[src/rtl/mem_block_mover.sv]
// mem_block_mover: memory-port bus master that copies a block of words or fills a range
// with a constant, one read/write pair per copied word.
module mem_block_mover #(
   parameter int ADDR_W = 13,
   parameter int DATA_W = 16,
   parameter int LEN_W  = 11
) (
   input  logic              clk,
   input  logic              rst,
   input  logic              start,
   input  logic              mode,
   input  logic [ADDR_W-1:0] src,
   input  logic [ADDR_W-1:0] dst,
   input  logic [LEN_W-1:0]  len,
   input  logic [DATA_W-1:0] pattern,
   input  logic              abort,
   output logic              memRead,
   output logic              memWrite,
   output logic [ADDR_W-1:0] adr,
   output logic [DATA_W-1:0] writeData,
   input  logic [DATA_W-1:0] data,
   output logic              busy,
   output logic              done,
   output logic [LEN_W-1:0]  words_done
);
   typedef enum logic [1:0] {IDLE, RD, WR, DONE} state_t;
   state_t state_q, state_d;
   logic [ADDR_W-1:0] src_q, src_d, dst_q, dst_d;
   logic [LEN_W-1:0] rem_q, rem_d, cnt_q, cnt_d;
   logic [DATA_W-1:0] buf_q, buf_d, fill_q, fill_d;
   logic mode_q, mode_d;
   always_ff @(posedge clk or posedge rst) begin
      if (rst) begin
         state_q <= IDLE;
         src_q   <= '0;
         dst_q   <= '0;
         rem_q   <= '0;
         cnt_q   <= '0;
         buf_q   <= '0;
         fill_q  <= '0;
         mode_q  <= 1'b0;
      end else begin
         state_q <= state_d;
         src_q   <= src_d;
         dst_q   <= dst_d;
         rem_q   <= rem_d;
         cnt_q   <= cnt_d;
         buf_q   <= buf_d;
         fill_q  <= fill_d;
         mode_q  <= mode_d;
      end
   end
   always_comb begin
      state_d = state_q;
      src_d   = src_q;
      dst_d   = dst_q;
      rem_d   = rem_q;
      cnt_d   = cnt_q;
      buf_d   = buf_q;
      fill_d  = fill_q;
      mode_d  = mode_q;
      unique case (state_q)
         IDLE: if (start) begin
            src_d   = src;
            dst_d   = dst;
            rem_d   = len;
            fill_d  = pattern;
            mode_d  = mode;
            cnt_d   = '0;
            state_d = (len == '0) ? DONE : mode ? WR : RD;
         end
         RD: begin
            buf_d   = data;
            state_d = abort ? IDLE : WR;
         end
         // the write in this cycle commits even on abort, so it is always counted
         WR: begin
            src_d   = src_q + 1'b1;
            dst_d   = dst_q + 1'b1;
            rem_d   = rem_q - 1'b1;
            cnt_d   = cnt_q + 1'b1;
            state_d = abort ? IDLE : (rem_q == LEN_W'(1)) ? DONE : mode_q ? WR : RD;
         end
         DONE: state_d = IDLE;
         default: state_d = IDLE;
      endcase
   end
   assign memRead    = (state_q == RD);
   assign memWrite   = (state_q == WR);
   assign busy       = memRead | memWrite;
   assign done       = (state_q == DONE);
   assign adr        = memRead ? src_q : memWrite ? dst_q : '0;
   assign writeData  = memWrite ? (mode_q ? fill_q : buf_q) : '0;
   assign words_done = cnt_q;
endmodule

[config.mk]
export PLATFORM = ihp-sg13g2
export DESIGN_NAME = mem_block_mover
export DESIGN_NICKNAME = d
export VERILOG_FILES = /design/src/rtl/mem_block_mover.sv
export SDC_FILE = /design/constraint.sdc
export NUM_CORES = 1
export LEC_CHECK = 0
export ABC_AREA = 1
export ABC_CLOCK_PERIOD_IN_PS = 2050
export BUFFER_PORTS_ARGS = -buffer_cell sg13g2_buf_2
export CAP_MARGIN = 40
export CORE_MARGIN = 18
export CORE_UTILIZATION = 53
export DETAILED_ROUTE_END_ITERATION = 12
export PLACE_DENSITY = 0.82
export SKIP_CTS_REPAIR_TIMING = 1
export SLEW_MARGIN = 15
export SYNTH_ARGS = -nofsm -noshare
export SYNTH_HDL_FRONTEND = slang
export SYNTH_SLANG_ARGS = --single-unit
[constraint.sdc]
create_clock -name clk -period 2.05 [get_ports clk]
set_input_delay 0 -clock clk [delete_from_list [all_inputs] [get_ports clk]]
set_output_delay 0 -clock clk [all_outputs]
set_load 0.03 [all_outputs]
==> reports/metrics.yaml, run 1 <==
outcome:
  status: "complete, but fails checks"
  violations: "fanout limit"
clock_network:
  path_clk_slew_ps: 30
  h-tree-depth: 4
  cts_tree: "done"
  cts_buffers: 17
  clockBufferDepth: 2
  insertion_delay_ps: 330
  cts.sinks: 83
  clock-root-buffer: "buf_4"
sta:
  setup_viol: 0
  tightest_slew_ps: 328
  fin_crit_sh: 0.928
  fmax_mhz: 525
  skew_ps: 3.15
  hold_violations: 0
  drv_fanout: 1
  fin_crit_ps: 1900
  fin_ws_ps: 147
  maxSlewViolCount: 0
  slew_headroom: 0.869
grt:
  gr-total-overflow: 0
  top_usage_layer: "Metal2"
  globalRoutemetal3Util: 0.157
  grt_pass1_vias: 4325
  track_usage: 0.0954
  grt_max_degree: 17
  antenna_found_initial: 0
  metal2_usage: 0.232
  grtUsagemetal4: 0.000556
  grt_pass1_wl_um: 27000
die:
  start_util: 0.550
  rows: 31
  n_tap_cell: 0
  die_y_um: 157
  design.die.area_sq_um: 24700
  ios: 118
  die_w_um: 157
  core_sq_um: 14200
worst_setup_path:
  cp_top_family: "buffers and inverters"
  startpoint_type: "register"
  reg2reg_slack_ps: 450
  critPathRequiredTime_ps: 2050
  r2r_end: "src_q[12]"
  r2r_start: "src_q[0]"
  reg2regPathDepth: 9
  critPathBufInv: 6
  critPathMaxStageDelay_ps: 210
  critical_path_class: "reg -> out"
  cp_cell_sequence: "inv_1, nor2_1, buf_1, buf_1, buf_1, buf_1, o21ai_1, a21oi_1, buf_2"
  cp-end-kind: "output port"
  crit_arrival_ps: 1900
  cp_max_fo: 8
  cp_slowest_cell: "dfrbpq_1"
  path_common_cell: "buf_1"
route:
  viasPerCell: 5.99
  wl_metal2_um: 10100
  routedWlPerCell_um: 25.3
  wl_metal3_um: 8280
  vias: 4504
  remaining_drc_errors: 0
  route.metal4.wl_um: 582
  firstDrtPassIters: 4
  drt_iter0_markers: 371
  drtAntennaViolNets: 0
  wirelength_um: 19000
synthesis:
  yosysWarningCount: 1
  yosys-top-cells-area: "dfrbpq_1 52%, nand2_1 6.7%, a21oi_1 5.5%"
  netlist_instances: 509
  syn-cell-area_sq_um: 7800
  ys_ff_latch: 83
  syn_avg_cell_area_sq_um: 15.3
  synth.distinct_cells: 26
  synthesis.nets: 583
  synth_seq_area_share: 0.521
  yosysTopAreaCellShare: 0.521
  synth_area_leader_cell: "dfrbpq_1"
power:
  power_density_nw_per_um2: 679
  vdd_drop_max_mv: 11.3
  p_leak_nw: 310
layout:
  area_delta_synth_final_pct: 37.0
  fin_nets: 815
  layout-drive-gt1-share: 0.194
  insertedDiodeCount: 0
  fill_cells: 599
  fin_area_sq_um: 10700
  final_cell_mix: "120 x buf_2, 83 x dfrbpq_1, 73 x inv_1"
  final_common_cell: "buf_2"
placement:
  place_ws_ps: 488
  dp.final_hpwl_um: 13800
  port-buffer-count: 117
  gp_congestion: 0.537
  placed_area_sq_um: 9040
run:
  cap_violations: 0
worst_hold_path:
  hold_path_class: "in -> async"
-- cell type report --
type | instances | area [sq um] | share of cell area
timing repair buffer | 241 | 2630 | 0.246
multi-input combinational | 338 | 3200 | 0.300
inverter | 60 | 327 | 0.0306
clock inverter | 13 | 70.8 | 0.00662
clock buffer | 17 | 392 | 0.0367
sequential | 83 | 4070 | 0.381
-- worst reg2reg max path: cells and delay by family, from the launching register on --
kind,cells,stage delay (ps)
flops,1,210
simple gates,9,1290
-- synthesized netlist by cell type --
library cell / number
a21o_1: 7
xnor2_1: 3
nor3_2: 3
nor4_1: 3
buf_1: 26
and3_1: 1
buf_2: 2
a221oi_1: 2
mux2_1: 16
nand2_2: 1
nor2_2: 3
a21oi_2: 1
nor2b_1: 3
nor3_1: 9
nand2_1: 72
dfrbpq_1: 83
nand2b_1: 7
inv_1: 60
nand3_1: 35
o21ai_1: 47
a21oi_1: 47
nand3b_1: 5
nor2_1: 36
a22oi_1: 31
xor2_1: 1
nand4_1: 5
-- where the power goes --
| group | switching [W] | internal, W |
|---|---|---|
| registers | 0.000311 | 0.00322 |
| logic | 0.00166 | 0.00102 |
| clock network | 0.000433 | 0.000607 |
-- logic make-up after synthesis --
logic type / count (synthesis) / synth area share
AOI/OAI and AO/OA: 135 / 0.169
xor gates and xnor gates: 4 / 0.00744
buffers and inverters: 88 / 0.0684
DFF: 83 / 0.521
muxes: 16 / 0.0372
and+or+nand+nor: 183 / 0.196
-- state kept, by name (all words and copies together), names as in the netlist --
register,count
words_done,11
mode_q,1
buf_q,16
dst_q,13
rem_q,11
state_q,2
src_q,13
fill_q,16
-- layer usage --
metal / up-vias / share of wire
Metal1: 2269 / -
Metal2: 2114 / 0.53
Metal3: 118 / 0.44
Metal4: 3 / 0.031
Metal5: - / 0.0011
-- metrics by stage --
step            util  TNS, ps  hold WS (ps)  total power, W  std cells
3_3_place_gp   0.638        0           161         0.00600        650
5_1_grt        0.754    -35.5          63.3         0.00767        752
2_1_floorplan      -        0          81.9         0.00525        509
3_5_place_dp   0.638        0           173         0.00610        650
4_1_cts        0.671        0          -179         0.00715        680
6_report       0.754        0          55.8         0.00725        752
-- how the worst max path moves through the flow --
stage	startpoint	endpoint	slack, ps	cells after the start
floorplan	rst	buf_q[0]	400	1
global route	state_q[1]	writeData[5]	-40	9
detailed placement	src_q[0]	src_q[12]	490	9
finish	state_q[1]	writeData[5]	150	9
CTS	state_q[1]	writeData[5]	190	9
global placement	src_q[0]	src_q[12]	560	9
(Power assumes the default switching activity.)
==> run 2: changes to the inputs <==
--- a/config.mk
+++ b/config.mk
@@ -9,6 +9,7 @@
 export ABC_CLOCK_PERIOD_IN_PS = 2050
 export BUFFER_PORTS_ARGS = -buffer_cell sg13g2_buf_2
 export CAP_MARGIN = 40
+export CORE_ASPECT_RATIO = 1.25
 export CORE_MARGIN = 18
 export CORE_UTILIZATION = 53
 export DETAILED_ROUTE_END_ITERATION = 12
==> reports/metrics.yaml, run 2 (synthesized netlist as in run 1, its figures left out) <==
sta:
  skew_ps: 4.06
  slew_headroom: 0.865
  setup_viol: 0
  fin_crit_sh: 0.869
  rsz0062_at_grt: "false"
  maxSlewViolCount: 0
  drv_fanout: 1
  tightest_slew_ps: 339
  fmax_mhz: 561
  fin_crit_ps: 1780
  setup_tns_ps: 0
  hold_violations: 0
die:
  core_sq_um: 14300
  ios: 118
  n_tap_cell: 0
  design.die.area_sq_um: 24800
  die_y_um: 172
  die_w_um: 145
  start_util: 0.546
  rows: 35
clock_network:
  path_clk_slew_ps: 40
  clock-root-buffer: "buf_4"
  clockBufferDepth: 2
  h-tree-depth: 4
  cts_buffers: 17
  insertion_delay_ps: 340
  cts.sinks: 83
  cts_tree: "done"
power:
  p_int_w: 0.00484
  pwr-share-clk: 0.143
  p_total_w: 0.00729
  p_seq_frac: 0.486
  p_leak_nw: 315
  switchingPower_w: 0.00244
  switching_share: 0.335
  power_density_nw_per_um2: 682
  pwr-share-comb: 0.371
  vdd_drop_max_mv: 8.19
route:
  drt_iter0_markers: 356
  viasPerCell: 6.17
  firstDrtPassIters: 5
  drtAntennaViolNets: 0
  wirelength_um: 20000
  routedWlPerCell_um: 26.5
  vias: 4654
  remaining_drc_errors: 0
worst_setup_path:
  crit_arrival_ps: 1780
  reg2reg_slack_ps: 440
  startpoint_type: "register"
  reg2regPathDepth: 9
  r2r_start: "src_q[0]"
  cp_max_fo: 8
  cp-end-kind: "output port"
  r2r_end: "src_q[12]"
  critPathRequiredTime_ps: 2050
  critical_path_class: "reg -> out"
grt:
  grt_pass1_wl_um: 27500
  gr-total-overflow: 0
  track_usage: 0.0971
  grt_pass1_vias: 4303
  grt_max_degree: 17
  antenna_found_initial: 0
layout:
  layout-drive-gt1-share: 0.191
  final_common_cell: "buf_2"
  fin_nets: 817
  fill_cells: 600
  insertedDiodeCount: 0
  area_delta_synth_final_pct: 37.0
  fin_util: 0.748
  final_cell_mix: "119 x buf_2, 83 x dfrbpq_1, 73 x inv_1"
  top_regs: "buf_q: 16 flops, fill_q: 16 flops"
worst_hold_path:
  hold_path_class: "in -> async"
placement:
  gp_congestion: 0.533
  dp.final_hpwl_um: 13900
  port-buffer-count: 117
outcome:
  violations: "fanout limit"
  status: "complete, but fails checks"
run:
  cap_violations: 0
[run 2: critical path, cell delays in order (launching register included)]
cell,delay [ps]
dfrbpq_1,210
inv_1,110
nor2_1,240
buf_1,220
buf_1,190
buf_1,190
nand2_1,80
o21ai_1,50
buf_2,160
[run 2: stage by stage]
step	area, sq um	instances	hold slack, ps	setup slack [ps]
2_1_floorplan	7800	509	81.9	404
3_3_place_gp	9050	652	163	560
3_5_place_dp	9050	652	166	480
4_1_cts	9510	682	-189	283
5_1_grt	10700	754	49.6	53.3
6_report	10700	754	40.5	268
[run 2: how the worst max path moves through the flow]
stage,from,endpoint,slack [ps]
final,state_q[1],adr[7],270
after global routing,state_q[1],adr[5],50
after CTS,state_q[1],adr[5],280
after detailed placement,src_q[0],src_q[12],480
after global placement,src_q[0],src_q[12],560
after floorplan,rst,buf_q[0],400
[run 2: power groups by stage]
stage / combinational, W / clock, W / sequential [W]
after floorplan: 0.00176 / 0 / 0.00349
after global placement: 0.00247 / 0 / 0.00352
after detailed placement: 0.00256 / 0 / 0.00355
after CTS: 0.00257 / 0.00107 / 0.00353
after global routing: 0.00297 / 0.00112 / 0.00360
final: 0.00270 / 0.00104 / 0.00354
[run 2: per-layer routing]
| metal | track usage | vias up | wire length (um) |
|---|---|---|---|
| Metal5 | 0 | - | 33 |
| Metal4 | 0.00231 | 4 | 1220 |
| Metal3 | 0.150 | 246 | 8210 |
| Metal2 | 0.251 | 2133 | 10500 |
| Metal1 | - | 2271 | - |
[run 2: area by class of cell]
class	instances	area [sq um]	share of cell area
clock buffer	17	392	0.0367
clock inverter	13	70.8	0.00662
inverter	60	327	0.0306
multi-input combinational	338	3200	0.299
sequential	83	4070	0.380
timing repair buffer	243	2630	0.246
